===== config.mk =====
export PLATFORM = ihp-sg13g2
export DESIGN_NAME = decrypt_result_reader
export DESIGN_NICKNAME = d
export VERILOG_FILES = /design/src/rtl/rc4_pkg.sv /design/src/rtl/rc4_char_check.sv /design/src/rtl/decrypt_result_reader.sv
export SDC_FILE = /design/constraint.sdc
export NUM_CORES = 1
export LEC_CHECK = 0
export BUFFER_PORTS_ARGS = -buffer_cell sg13g2_buf_4
export CAP_MARGIN = 15
export CORE_UTILIZATION = 53
export DETAILED_ROUTE_END_ITERATION = 10
export HOLD_SLACK_MARGIN = 0.12
export MAX_ROUTING_LAYER = Metal4
export PLACE_DENSITY = 0.9
export SKIP_LAST_GASP = 1
export SYNTH_ARGS = -nofsm -noshare
export SYNTH_HDL_FRONTEND = slang
export SYNTH_SLANG_ARGS = --single-unit

===== constraint.sdc =====
create_clock -name clk -period 1.2 [get_ports clk]
set_input_delay 0.06 -clock clk [delete_from_list [all_inputs] [get_ports clk]]
set_output_delay 0.06 -clock clk [all_outputs]
set_load 0.02 [all_outputs]

===== src/rtl/rc4_pkg.sv =====
// Shared constants and types for the RC4 decrypt path: memory handler selects,
// the plaintext alphabet bounds and the result-reader state encoding.
package rc4_pkg;

   localparam logic [1:0] MEM_SEL_NONE = 2'd0;
   localparam logic [1:0] MEM_SEL_S    = 2'd1;
   localparam logic [1:0] MEM_SEL_ENC  = 2'd2;
   localparam logic [1:0] MEM_SEL_DEC  = 2'd3;

   localparam logic [7:0] CHAR_SPACE = 8'd32;
   localparam logic [7:0] CHAR_LO    = 8'd97;
   localparam logic [7:0] CHAR_HI    = 8'd122;

   typedef enum logic [2:0] {
      RD_IDLE   = 3'd0,
      RD_SETUP  = 3'd1,
      RD_READ   = 3'd2,
      RD_SAMPLE = 3'd3,
      RD_CHECK  = 3'd4,
      RD_SEND   = 3'd5,
      RD_NEXT   = 3'd6,
      RD_DONE   = 3'd7
   } reader_state_e;

endpackage


===== src/rtl/rc4_char_check.sv =====
// Combinational plaintext alphabet test: lower-case letters or space.
// Shared with the decrypt cores so every block agrees on what "readable" means.
module rc4_char_check
   import rc4_pkg::*;
(
   input  logic [7:0] char_in,
   output logic       is_valid
);

   logic is_space;
   logic is_lower;

   assign is_space = (char_in == CHAR_SPACE);
   assign is_lower = (char_in >= CHAR_LO) && (char_in <= CHAR_HI);
   assign is_valid = is_space || is_lower;

endmodule


===== src/rtl/decrypt_result_reader.sv =====
// Reads the decrypted-output RAM back through the memory handler, checks each
// byte against the plaintext alphabet and streams it out on a valid/ready port.
//
// state  | meaning
// IDLE   | waiting for start after reset
// SETUP  | own the memory handler, present address k
// READ   | RAM access in flight (address held)
// SAMPLE | q_data valid, capture into char_out
// CHECK  | grade the byte, raise char_valid
// SEND   | hold char_out until char_ready
// NEXT   | finish on last byte or abort, else advance k
// DONE   | result held until the next start
module decrypt_result_reader
   import rc4_pkg::*;
#(
   parameter int ADDR_W = 8,
   parameter int LEN_W  = 5
) (
   input  logic              clk,
   input  logic              reset,
   input  logic              start,
   input  logic [LEN_W-1:0]  msg_last,
   input  logic              abort,
   input  logic [7:0]        q_data,
   output logic              mem_req,
   output logic [1:0]        memory_sel,
   output logic [ADDR_W-1:0] address,
   output logic [7:0]        char_out,
   output logic              char_valid,
   input  logic              char_ready,
   output logic              done,
   output logic              msg_ok,
   output logic [LEN_W-1:0]  bad_index
);

   reader_state_e    state;
   reader_state_e    state_nxt;
   logic [LEN_W-1:0] k;
   logic [LEN_W-1:0] len;
   logic             byte_ok;
   logic             start_ok;
   logic             finish_now;

   rc4_char_check u_char_check (
      .char_in  (char_out),
      .is_valid (byte_ok)
   );

   assign start_ok   = start && ((state == RD_IDLE) || (state == RD_DONE));
   // Comparing against len (not a wrapped k) lets msg_last = all-ones read every byte once.
   assign finish_now = (k == len) || abort;

   always_comb begin
      state_nxt = state;
      case (state)
         RD_IDLE:   if (start_ok) state_nxt = RD_SETUP;
         RD_SETUP:  state_nxt = RD_READ;
         RD_READ:   state_nxt = RD_SAMPLE;
         RD_SAMPLE: state_nxt = RD_CHECK;
         RD_CHECK:  state_nxt = RD_SEND;
         RD_SEND:   if (char_ready) state_nxt = RD_NEXT;
         RD_NEXT:   state_nxt = finish_now ? RD_DONE : RD_SETUP;
         RD_DONE:   if (start_ok) state_nxt = RD_SETUP;
         default:   state_nxt = RD_IDLE;
      endcase
   end

   always_ff @(posedge clk or negedge reset) begin
      if (!reset) begin
         state <= RD_IDLE;
      end else begin
         state <= state_nxt;
      end
   end

   always_ff @(posedge clk or negedge reset) begin
      if (!reset) begin
         k          <= '0;
         len        <= '0;
         char_out   <= '0;
         char_valid <= 1'b0;
         done       <= 1'b0;
         msg_ok     <= 1'b0;
         bad_index  <= '0;
      end else if (start_ok) begin
         len       <= msg_last;
         k         <= '0;
         msg_ok    <= 1'b1;
         done      <= 1'b0;
         bad_index <= '0;
      end else begin
         case (state)
            RD_SAMPLE: char_out <= q_data;
            RD_CHECK: begin
               // Only the first offending byte is recorded.
               if (!byte_ok && msg_ok) begin
                  msg_ok    <= 1'b0;
                  bad_index <= k;
               end
               char_valid <= 1'b1;
            end
            RD_SEND: begin
               if (char_ready) char_valid <= 1'b0;
            end
            RD_NEXT: begin
               if (finish_now) done <= 1'b1;
               else            k    <= k + LEN_W'(1);
            end
            default: ;
         endcase
      end
   end

   // The handler is owned from SETUP through NEXT; address stays k for the whole byte.
   assign mem_req    = (state != RD_IDLE) && (state != RD_DONE);
   assign memory_sel = mem_req ? MEM_SEL_DEC : MEM_SEL_NONE;
   assign address    = mem_req ? ADDR_W'(k) : '0;

endmodule


## After elaboration in Yosys (flattened, before gate mapping)

Cells that the tools add are included.
Widths: inputs -> output; s select.

| storage, ports and cells | value |
|---|---|
| register bits after elaboration | 29 |
| input port bits | 18 |
| word-level logic and storage cells | 67 |
| output and inout bits | 27 |

| cells by class | value |
|---|---|
| magnitude comparators | 2 |
| equal/unequal tests | 13 |
| $add $sub $neg | 1 |
| reduce and logical (&&, ||, !) cells | 22 |
| muxes and demuxes | 20 |
| bitwise logic cells | 1 |

Operators by type and width:

| kind | count |
|---|---|
| $mux 5 | 7 |
| $pmux 3 s7 | 1 |
| $eq 3x3->1 const B | 4 |
| $reduce_and 2->1 | 5 |
| $reduce_bool 2->1 | 5 |
| $mux 3 | 3 |
| $eq 8x6->1 const B | 1 |
| $ge 8x7->1 const B | 1 |
| $le 8x7->1 const B | 1 |
| $mux 1 | 7 |
| $eq 3x2->1 const B | 2 |
| $add 5x1->5 const B | 1 |
| $eq 5x5->1 | 1 |
| $logic_and 1x1->1 | 4 |
| $ne 2x2->1 const B | 2 |
| $eq 3x1->1 const B | 1 |
| $logic_not 3->1 | 1 |
| $logic_or 1x1->1 | 3 |
| $ne 3x3->1 const B | 1 |
| $reduce_and 3->1 | 1 |
| $reduce_bool 3->1 | 1 |
| $mux 2 | 1 |
| $ne 2x1->1 const B | 1 |
| $pmux 1 s2 | 1 |
| other kinds (3) | 3 |

## Logic depth before layout (Yosys ltp)

Gate-level depths: netlist of the first run.

| logic depth | value |
|---|---|
| word-level depth | 8 |
| mapped depth | 7 |
| gate-level depth less buffers | 5 |

## Modules after synthesis

From an unflattened synthesis of the first run, not the netlist that was laid out.

| second synthesis, totals | value |
|---|---|
| cell total of the unflattened synthesis | 138 |
| area total of the unflattened synthesis | 2,636.3 um^2 |

Modules (own cells, without submodules):

| module | area an instance (um^2) | instances | sequential area each (um^2) | cells each |
|---|---|---|---|---|
| decrypt_result_reader | 2,538.3 | 1 | 1,420.7 | 129 |
| rc4_char_check | 98.0 | 1 | 0.0 | 9 |

## Least setup slack after synthesis of the first run

OpenSTA, ideal clock, no wires.

| timing path | value |
|---|---|
| path type | register -> register |
| start | register state[1] |
| end | register len[0] |
| library setup time | 122 ps |
| data required time | 1,078 ps |
| path slack | 147 ps |
| stages on the path, launching flop included | 7 |
| data arrival time | 932 ps |
| period minus slack after synthesis | 1,053 ps |
| buffers on the path | 2 |
| path through | dfrbpq_1 > buf_8 > and2_2 > a21oi_2 > nand2b_2 > buf_8 > mux2_1 |

| on the way | value |
|---|---|
| cells in the longest elaborated chain, start to end | 3 |
| elaborated cells on any way between the ends | 4 |
| classes of those cells | eq/ne: 1; reduce/logical: 3 |

RTL lines:

| item | RTL line | text |
|---|---|---|
| from (decl) | decrypt_result_reader.sv:36 | `reader_state_e state;` |
| from (signal assigned) | decrypt_result_reader.sv:72 | `state <= state_nxt;` |
| $eq 3x3->1 or $logic_not 3->1 (tied branches) | decrypt_result_reader.sv:49 | `assign start_ok = start && ((state == RD_IDLE) \|\| (state == RD_DONE));` |
| $logic_or 1x1->1 * | decrypt_result_reader.sv:49 |  |
| $logic_and 1x1->1 * | decrypt_result_reader.sv:49 |  |
| to (signal assigned) | decrypt_result_reader.sv:86 | `len <= msg_last;` |
| to (decl) | decrypt_result_reader.sv:39 | `logic [LEN_W-1:0] len;` |

Mark *: on every way between the ends. The rest lies on a longest branch, timed or not.
A chain may end at the register's enable or synchronous reset.

## Worst setup path after layout of the first run

| timing path | value |
|---|---|
| start | register state[0] |
| end | register k[4] |

| on the way | value |
|---|---|
| cells in the longest elaborated chain, start to end | 5 |
| elaborated cells on any way between the ends | 9 |
| classes of those cells | eq/ne: 3; mux: 1; reduce/logical: 5 |

RTL lines:

| item | RTL line | text |
|---|---|---|
| $eq 3x3->1 or $logic_not 3->1 (tied branches) | decrypt_result_reader.sv:49 |  |
| $logic_or 1x1->1 | decrypt_result_reader.sv:49 |  |
| $logic_and 1x1->1 | decrypt_result_reader.sv:49 |  |
| $ne 2x2->1 (no line) or $reduce_bool 2->1 (tied branches) | -- |  |
| $reduce_and 2->1 (no line) | -- |  |
| to (signal assigned) | decrypt_result_reader.sv:107 | `else k <= k + LEN_W'(1);` |
| to (decl) | decrypt_result_reader.sv:38 | `logic [LEN_W-1:0] k;` |

Parallel ways exist; a longest one is shown, timed or not.

==> impl_results.md, run 1 <==
* Die width at 107 µm
* P&R area growth vs syn at 34.9%
* Setup TNS at 0 ns
* Top-count cell post-synth: dfrbpq_1
* Worst R2R Start: state[0]
* Post-CTS Setup Repair Bufs at 0
* Synth unique cells at 29
* Residual DRC count at 0
* WL per Instance at 25.1 µm
* Synthesized instance count at 152
* Crit path capture type: register
* Clk Tree Root Cell: buf_4
* GRT Total Usage at 0.102
* Placement row count at 18
* Top post-synthesis cells by area: dfrbpq_1, mux2_1, o21ai_1
* Switching power at 1150 µW
* Drt pass-1 iters at 4
* Highest-delay cell along the critical path: dfrbpq_1
* Fin crit share at 0.979
* DRT iter0 DRCs at 77
* Critical-path cell list: nand3b_1 > nor4_1 > o21ai_1 > nor2_1 > mux2_1
* Logic pwr share at 0.365
* Status: finished clean
* Worst skew pair latency at 0.21 ns
* Gp weighted congestion at 0.597
* Mean number of vias per cell at 5.79
* Detailed placement HPWL at 4250 µm
* Starting Density at 0.564
* Largest area contributor in the netlist: dfrbpq_1
* CP Data Arrival Time at 1.27 ns
* Share of layout cells above drive strength 1 at 0.257
* CTS tree: done
* Yosys top cell area share at 0.518
* Lkg Pwr at 0.107 µW
* Die area at 0.0114 mm²
* Inst Count DP at 199
* Clock slew at reported path FFs at 0.04 ns
* Max FO, Critical Path at 8
* Number of synthesized register bits at 29
* Bufs and invs on worst path at 0
* CTS Buffer Depth at 2
* Req. time, crit path at 1.30 ns
* Slew Limit Fails at 0
* Worst path max stage delay at 0.24 ns
* Reg-to-reg endpoint: k[4]
* IO Port Bufs at 41
* Placed cell areas at 0.00331 mm²
* Finished Layout Cells at 226
* Reg2Reg Setup Slack at 0.03 ns
* Routed Antenna Nets at 0
* Part of the power in registers at 0.508
* Worst vdd ir at 6.17 mV
* CP Class: register to register
* Core area at 0.00487 mm²
* Pins over their fanout limit at 0
* Register area share after synthesis at 0.518
* Hold_sp: abort
* Family with the most delay on the worst path: simple AND/OR/NAND/NOR gates
* Die height at 107 µm
* # clock sinks at 29
* Hold Crit Depth at 3
* Synth Flop Type: dfrbpq_1
* Fmax at 0.851 GHz
* Number of global-route vias before repair at 1305
* Clock power share at 0.127
* Minimum clock period at 1.17 ns
* Largest net degree at the start of global routing at 9
* Final wirelength at 5680 µm
* Power Dens Cells at 1080 mW/mm²
* Reg2Reg Depth at 5
* Gr ovfl total at 0
* Net Sw Frac at 0.288
* Worst slew pin tran at 0.234 ns
* Setup crit start kind: register
* Clock Skew at 0.00572 ns
* Synth Cell Area at 0.00275 mm²
* Avg Cell Area, Syn at 18.1 µm²
* Pint at 2840 µW
* Initial antenna violation count at 0
* RSZ-0062 raised after global routing: true
* Fill cells at 191
* Design area at 0.00370 mm²
* # diodes at 0
* Nets at 243
* Post-synth top cells: dfrbpq_1, nand2_1, mux2_1, o21ai_1, inv_1
* Min-delay worst type: primary input to register
* Slew HR at 0.907
* Max Cap Viol at 0
* # IOs at 45
* H-tree levels at 3
* CTS buffer count at 9
* Setup-failing EPs final at 0
* Vias at 1308
* Well-tap cell count at 0
* Yosys warnings at 1
* First-pass GRT wire length at 8780 µm
* Endpoint, Worst Hold: k[0]
* Hold Vio Cnt, Final at 0
-- state kept, by name, indices dropped and copies added, names as in the netlist --
name        count
msg_ok          1
state           3
k               5
done            1
len             5
char_out        8
bad_index       5
char_valid      1
-- cell families (layout without fill, tap and decap cells) --
family                 Yosys count  count (layout)  share of synthesized area
AND/OR/NAND/NOR                 55              55                      0.184
flip-flops                      29              29                      0.518
AO/OA/AOI/OAI                   24              24                     0.0899
buffers and inverters           23              95                     0.0806
multiplexers                    15              15                     0.0991
XOR/XNOR                         5               5                     0.0264
other                            1               3                    0.00264
-- metal layers --
layer   global-route usage  vias to the layer above  wire length [µm]
Metal1                   -                      678                 -
Metal2               0.204                      594              3180
Metal3               0.101                       36              2340
Metal4                   0                        0               162
Metal5                   -                        -                 0
-- power by group through the flow --
| stage | Sequential [µW] | Combinational [µW] | Clock [µW] |
|---|---|---|---|
| finish | 2020 | 1460 | 507 |
| floorplan | 2080 | 876 | 0 |
| global route | 2060 | 1570 | 563 |
| global placement | 2010 | 1350 | 0 |
| detailed placement | 2040 | 1400 | 0 |
| CTS | 2020 | 1440 | 518 |
-- repair_timing --
action / in CTS / in global routing
endpoints found under the hold margin: 20 / 0
hold buffers: 15 / 0
resized for setup: 0 / 3
endpoints found under the setup margin: 0 / 9
-- worst max path at each step --
stage | startpoint | end | slack (ns) | cells after the start
after floorplan | state[1] | len[0] | 0.15 | 6
after global placement | char_out[4] | bad_index[3] | 0.14 | 6
after detailed placement | state[0] | k[4] | 0.09 | 5
after CTS | state[0] | bad_index[0] | 0.03 | 7
after global routing | state[0] | bad_index[0] | -0.008 | 7
final | state[0] | k[4] | 0.03 | 5
-- worst reg2reg max path: stages (launching register included) --
cell      delay (ns)
dfrbpq_1        0.24
nand3b_1        0.22
nor4_1          0.19
o21ai_1         0.14
nor2_1          0.09
mux2_1          0.17
-- area by class of cell --
class	instances	area, µm²	share of cell area
inverters	13	70.8	0.0191
tie cells	3	21.8	0.00588
repair buffers	70	947	0.256
clock inverters	3	16.3	0.00441
flip-flops and latches	29	1420	0.384
multi-input cells	99	1100	0.296
clock buffers	9	131	0.0353
-- cells in the final DEF, fill, tap and decap left out, drive strengths merged --
| cell | instances |
|---|---|
| and3 | 1 |
| tielo | 3 |
| and2 | 12 |
| a21oi | 4 |
| xnor2 | 5 |
| mux2 | 15 |
| nand3 | 3 |
| nor3 | 3 |
| nor4 | 5 |
| and4 | 1 |
| dlygate4sd3 | 15 |
| dfrbpq | 29 |
| buf | 64 |
| a221oi | 3 |
| nor2 | 6 |
| o21ai | 15 |
| inv | 16 |
| a21o | 2 |
| nand3b | 2 |
| nor2b | 3 |
| nand2b | 2 |
| nand2 | 17 |
-- stage by stage --
stage / util / hold WS, ns / total power, µW / setup WS (ns)
after global placement: 0.679 / 0.225 / 3360 / 0.142
after floorplan: - / 0.156 / 2960 / 0.147
after global routing: 0.761 / 0.122 / 4190 / -0.00848
after CTS: 0.760 / 0.122 / 3980 / 0.0342
final: 0.761 / 0.133 / 3990 / 0.0255
after detailed placement: 0.679 / 0.230 / 3430 / 0.0858
No activity file was read; power rests on OpenSTA's default activity.
==> inputs of run 2 (changes only) <==
Settings changed: RECOVER_POWER set to 25.
==> impl_results.md, run 2 (synthesis gave the netlist of run 1 again) <==
* Crit path capture type: register
* Clock Skew at 0.00572 ns (-0.000000650 ns)
* Setup-failing EPs final at 0 (unchanged)
* Well-tap cell count at 0 (unchanged)
* Nets at 243 (unchanged)
* Number of flip-flops in the largest register at 8 (unchanged)
* Residual DRC count at 0 (unchanged)
* Fmax at 0.852 GHz (about the same)
* Largest Register: char_out
* WL per Instance at 25.1 µm (-0.12%)
* RSZ-0062 raised after global routing: true
* Setup TNS at 0 ns (unchanged)
* Gp weighted congestion at 0.597 (unchanged)
* DRT iter0 DRCs at 87 (+13%)
* Slew Limit Fails at 0 (unchanged)
* Max FO, Critical Path at 8 (unchanged)
* Most frequent cells in the layout: buf_4, dfrbpq_1, buf_1, nand2_1, inv_1
* CP Data Arrival Time at 1.27 ns (about the same)
* Gr ovfl total at 0 (unchanged)
* Final wirelength at 5670 µm (-0.12%)
* Lkg Pwr at 0.109 µW (+2.6%)
* Slew HR at 0.906 (-0.000933)
* CTS buffer count at 9 (unchanged)
* # diodes at 0 (unchanged)
* Detailed placement HPWL at 4250 µm (unchanged)
* Min-delay worst type: primary input to register
* Pins over their fanout limit at 0 (unchanged)
* Fin crit share at 0.978 (about the same)
* First-pass GRT wire length at 8780 µm (unchanged)
* # clock sinks at 29 (unchanged)
* Minimum clock period at 1.17 ns (-0.000508 ns)
* Die width at 107 µm (unchanged)
* Final Power at 3890 µW (-2.4%)
* Number of global-route vias before repair at 1305 (unchanged)
* Worst slew pin tran at 0.236 ns (+0.00234 ns)
* Worst skew pair latency at 0.21 ns (about the same)
* CTS tree: done
* Initial antenna violation count at 0 (unchanged)
* CTS Buffer Depth at 2 (unchanged)
* Post-CTS Setup Repair Bufs at 0 (unchanged)
* Die height at 107 µm (unchanged)
* Mean number of vias per cell at 5.73 (-0.92%)
* Most common cell after layout, fill and taps aside: buf_4
* Max Cap Viol at 0 (unchanged)
* H-tree levels at 3 (unchanged)
* GRT Total Usage at 0.102 (unchanged)
* Power Dens Cells at 1080 mW/mm² (+0.18%)
* Core area at 0.00487 mm² (unchanged)
* CP Class: register to register
* Hold Vio Cnt, Final at 0 (unchanged)
* Setup crit start kind: register
* IO Port Bufs at 41 (unchanged)
* Drt pass-1 iters at 4 (unchanged)
* Share of layout cells above drive strength 1 at 0.199 (-0.0575)
* Largest net degree at the start of global routing at 9 (unchanged)
* Placement row count at 18 (unchanged)
* Worst vdd ir at 5.96 mV (-3.4%)
* Status: finished clean
* P&R area growth vs syn at 31.5%
* Clock slew at reported path FFs at 0.04 ns (about the same)
* Starting Density at 0.564 (unchanged)
* Clk Tree Root Cell: buf_4
* Vias at 1296 (-0.92%)
* Die area at 0.0114 mm² (unchanged)
* # IOs at 45 (unchanged)
* Routed Antenna Nets at 0 (unchanged)
* Req. time, crit path at 1.30 ns (about the same)
==> run 2: changes by cell type in the layout (fill, tap and decap cells not counted) <==
| cell | before | now |
|---|---|---|
| buf_1 | 11 | 24 |
| buf_4 | 50 | 37 |
==> run 2: power by group <==
| part | switching, µW | internal (µW) |
|---|---|---|
| clock | 227 | 281 |
| sequential | 206 | 1810 |
| combinational | 706 | 662 |
==> run 2: path summary, 6_finish.rpt <==
path / slack [ns] / endpoint / cells after the start / from
setup / recovery: 0.03 / k[4] / 5 / state[0]
hold / removal: 0.13 / k[0] / 3 / abort
setup reg to reg: 0.03 / k[4] / 5 / state[0]
hold reg to reg: 0.29 / bad_index[4] / 2 / bad_index[4]
max in group asynchronous: 0.31 / k[2] / 4 / reset
min in group asynchronous: 0.51 / state[0] / 2 / reset
==> run 2: layer usage <==
| metal | global-route usage | routed length [µm] | up-vias | part of all wire |
|---|---|---|---|---|
| Metal5 | - | 0 | - | 0 |
| Metal4 | 0 | 120 | 0 | 0.021 |
| Metal1 | - | - | 680 | - |
| Metal3 | 0.101 | 2340 | 28 | 0.41 |
| Metal2 | 0.204 | 3210 | 588 | 0.57 |
==> run 2: worst max-delay path, cell delays in order, from the launching register on <==
cell      delay, ns
dfrbpq_1       0.24
nand3b_1       0.22
nor4_1         0.19
o21ai_1        0.14
nor2_1         0.09
mux2_1         0.17
==> run 2: repair_timing <==
action / in CTS / in global routing
setup endpoints to repair: 0 / 9
gates resized for setup: 0 / 3
hold buffers: 15 / 0
endpoints found under the hold margin: 20 / 0
==> run 2: metrics by stage <==
stage	instance area, µm²	hold slack, ns	util	instances	worst slack [ns]
floorplan	2760	0.156	-	154	0.147
global placement	3310	0.225	0.679	199	0.142
detailed placement	3310	0.230	0.679	199	0.0858
CTS	3700	0.122	0.760	226	0.0342
global route	3610	0.122	0.742	226	-0.00848
finish	3610	0.134	0.742	226	0.0260
==> run 2: cell type report <==
type	count	area [µm²]
Clock buffer	9	131
Clock inverter	3	16.3
Fill cell	199	1260
Inverter	13	70.8
Multi-Input combinational cell	99	1100
Sequential cell	29	1420
Tie cell	3	21.8
Timing Repair Buffer	70	853
==> inputs of run 3 (changes only) <==
Settings changed: ABC_AREA set to 1.
==> impl_results.md, run 3 <==
* Minimum clock period at 1.17 ns (-0.00273 ns)
* DRT iter0 DRCs at 116 (+33%)
* Largest Register: char_out
* Pins over their fanout limit at 0 (unchanged)
* Number of flip-flops in the largest register at 8 (unchanged)
* IO Port Bufs at 41 (unchanged)
* Most common cell after layout, fill and taps aside: buf_4
* Fmax at 0.854 GHz (+0.23%)
* Design area at 0.00369 mm² (+2.1%)
* Setup slack at placement at 0.0745 ns (-0.0113 ns)
* Vias at 1310 (+1.1%)
* Placed cell areas at 0.00335 mm² (+1.3%)
* Clock Skew at 0.00329 ns (-0.00243 ns)
* CTS tree: done
* Initial antenna violation count at 0 (unchanged)
* PnR worst setup slack at 0.0287 ns (+0.00273 ns)
* Hold Crit Depth at 5 (+2)
* Max FO, Critical Path at 6 (-2)
* Reg-to-reg endpoint: state[1]
* Status: finished clean
* Inst Count DP at 218 (+9.5%)
* Crit path capture type: register
* Hold Vio Cnt, Final at 0 (unchanged)
* Endpoint, Worst Hold: state[2]
* Worst R2R Start: state[1]
* Routed Antenna Nets at 0 (unchanged)
* Synthesized instance count at 173 (+14%)
* Slew Limit Fails at 0 (unchanged)
* Core area at 0.00487 mm² (unchanged)
* First-pass GRT wire length at 8650 µm (-1.5%)
* Synth Cell Area at 0.00274 mm² (-0.13%)
* WL per Instance at 22.1 µm (-12%)
* Setup-failing EPs final at 0 (unchanged)
* Drt pass-1 iters at 4 (unchanged)
* Worst vdd ir at 6.49 mV (+9.0%)
* Detailed placement HPWL at 3990 µm (-6.3%)
* Setup crit start kind: register
* Synth unique cells at 25 (-14%)
* Max layer used: Metal4
* Largest area contributor in the netlist: dfrbpq_1
* Die height at 107 µm (about the same)
* Top-count cell post-synth: dfrbpq_1
* Die area at 0.0114 mm² (about the same)
* Number of global-route vias before repair at 1359 (+4.1%)
* # IOs at 45 (unchanged)
* Top post-synthesis cells by area: dfrbpq_1, nand3_1, nand2_1
* CTS Buffer Depth at 2 (unchanged)
* Synth Flop Type: dfrbpq_1
* DRT Metal2 WL at 3080 µm (-4.3%)
* Reg2Reg Depth at 7 (+2)
* Well-tap cell count at 0 (unchanged)
* Min-delay worst type: primary input to register
* Clk Tree Root Cell: buf_4
* Residual DRC count at 0 (unchanged)
* Die width at 107 µm (about the same)
* Metal4 WL at 225 µm (+88%)
* CP Data Arrival Time at 1.25 ns (-0.02 ns)
* Req. time, crit path at 1.28 ns (-0.02 ns)
* H-tree levels at 3 (unchanged)
* Final Power at 4010 µW (+3.1%)
* Number of synthesized register bits at 29 (unchanged)
* Register area share after synthesis at 0.518 (+0.000699)
* Max Cap Viol at 0 (unchanged)
* Starting Density at 0.563 (-0.000746)
* Worst slew pin tran at 0.291 ns (+0.0549 ns)
* Fin crit share at 0.976 (-0.00228)
* Final wirelength at 5460 µm (-3.7%)
* # diodes at 0 (unchanged)
* Most frequent cells in the layout: buf_4, dfrbpq_1, nand2_1, nand3_1, buf_1
* Gr ovfl total at 0 (unchanged)
* Yosys warnings at 1 (unchanged)
* Hold_sp: abort
* Power Dens Cells at 1090 mW/mm² (+0.95%)
* Mean number of vias per cell at 5.30 (-7.5%)
* Slew HR at 0.884 (-0.0219)
* RSZ-0062 raised after global routing: true
* P&R area growth vs syn at 34.4%
* Gp weighted congestion at 0.634 (+6.2%)
* Worst skew pair latency at 0.21 ns (about the same)
* GRT Total Usage at 0.102 (-0.000129)
* Largest net degree at the start of global routing at 9 (unchanged)
* Routed wl Metal3 at 2160 µm (-7.6%)
* Yosys top cell area share at 0.518 (+0.000699)
* Placement row count at 18 (unchanged)
* Avg Cell Area, Syn at 15.8 µm² (-12%)
* Clock slew at reported path FFs at 0.04 ns (about the same)
* Lkg Pwr at 0.102 µW (-6.4%)
* Fill cells at 216 (+8.5%)
* Reg2Reg Setup Slack at 0.03 ns (about the same)
* # clock sinks at 29 (unchanged)
* CTS buffer count at 9 (unchanged)
* Finished Layout Cells at 247 (+9.3%)
* Nets at 264 (+8.6%)
* CP Class: register to register
* Post-synth top cells: dfrbpq_1, nand2_1, nand3_1
* Share of layout cells above drive strength 1 at 0.243 (+0.0438)
[run 3: cell types whose count changed in the layout (fill, tap and decap cells not counted), sizes merged, moves of 5 or more]
cell / change
nand2: +10
o21ai: -8
and2: -12
nor4: -5
mux2: -7
a21oi: +5
nand3: +18
nor2: +16
inv: +7
[run 3: final cells by class]
cell class | count | area, µm² | area share
tie cells | 3 | 21.8 | 0.00591
flip-flops and latches | 29 | 1420 | 0.386
multi-input cells | 113 | 1100 | 0.297
clock inverters | 3 | 16.3 | 0.00443
clock buffers | 9 | 131 | 0.0355
inverters | 20 | 127 | 0.0345
repair buffers | 70 | 871 | 0.236
[run 3: worst max-delay path, stage by stage (launching register included)]
cell and delay (ns):
dfrbpq_1 0.24, o21ai_1 0.17, nand2_2 0.09, buf_2 0.12, o21ai_1 0.14, buf_2 0.14, nor2b_1 0.05, a22oi_1 0.09
[run 3: cells by family (layout without fill, tap and decap cells)]
group / count (synthesis) / count (layout) / share of synthesized area
simple gates: 79 / 79 / 0.242
buf+inv: 30 / 102 / 0.0794
flops: 29 / 29 / 0.518
compound gates: 19 / 19 / 0.0675
mux: 8 / 8 / 0.0529
xor+xnor: 7 / 7 / 0.0371
other cells: 1 / 3 / 0.00265
[run 3: metrics by stage]
step	hold WS [ns]	setup TNS, ns	util
floorplan	0.157	0	-
global placement	0.241	0	0.688
detailed placement	0.243	0	0.688
CTS	0.142	0	0.769
global route	0.182	-0.196	0.757
finish	0.165	0	0.757
[run 3: where the power goes]
| part | internal, µW | switching, µW | total (µW) |
|---|---|---|---|
| combinational | 684 | 796 | 1480 |
| sequential | 1810 | 210 | 2020 |
| clock | 281 | 227 | 508 |
| total | 2780 | 1230 | 4010 |
[run 3: per-layer routing]
layer | track usage | vias up
Metal5 | - | -
Metal4 | 0 | 0
Metal3 | 0.106 | 32
Metal2 | 0.197 | 559
Metal1 | - | 719
[run 3: worst max path at each step]
stage / startpoint / endpoint / slack, ns / depth (start not counted)
final: state[1] / state[1] / 0.03 / 7
after global routing: state[1] / state[1] / -0.06 / 7
after CTS: state[0] / address[0] / 0.03 / 7
after detailed placement: state[0] / len[0] / 0.07 / 6
after global placement: state[0] / state[0] / 0.13 / 7
after floorplan: state[0] / k[1] / 0.22 / 10
[run 3: what timing repair did]
| item | CTS | global route |
|---|---|---|
| endpoints found under the setup margin | 2 | 17 |
| hold endpoints to repair | 16 | 1 |
| hold buffers | 15 | 1 |
| setup buffers | 0 | 1 |
| resized for setup | 1 | 3 |
| pin swaps | 0 | 1 |
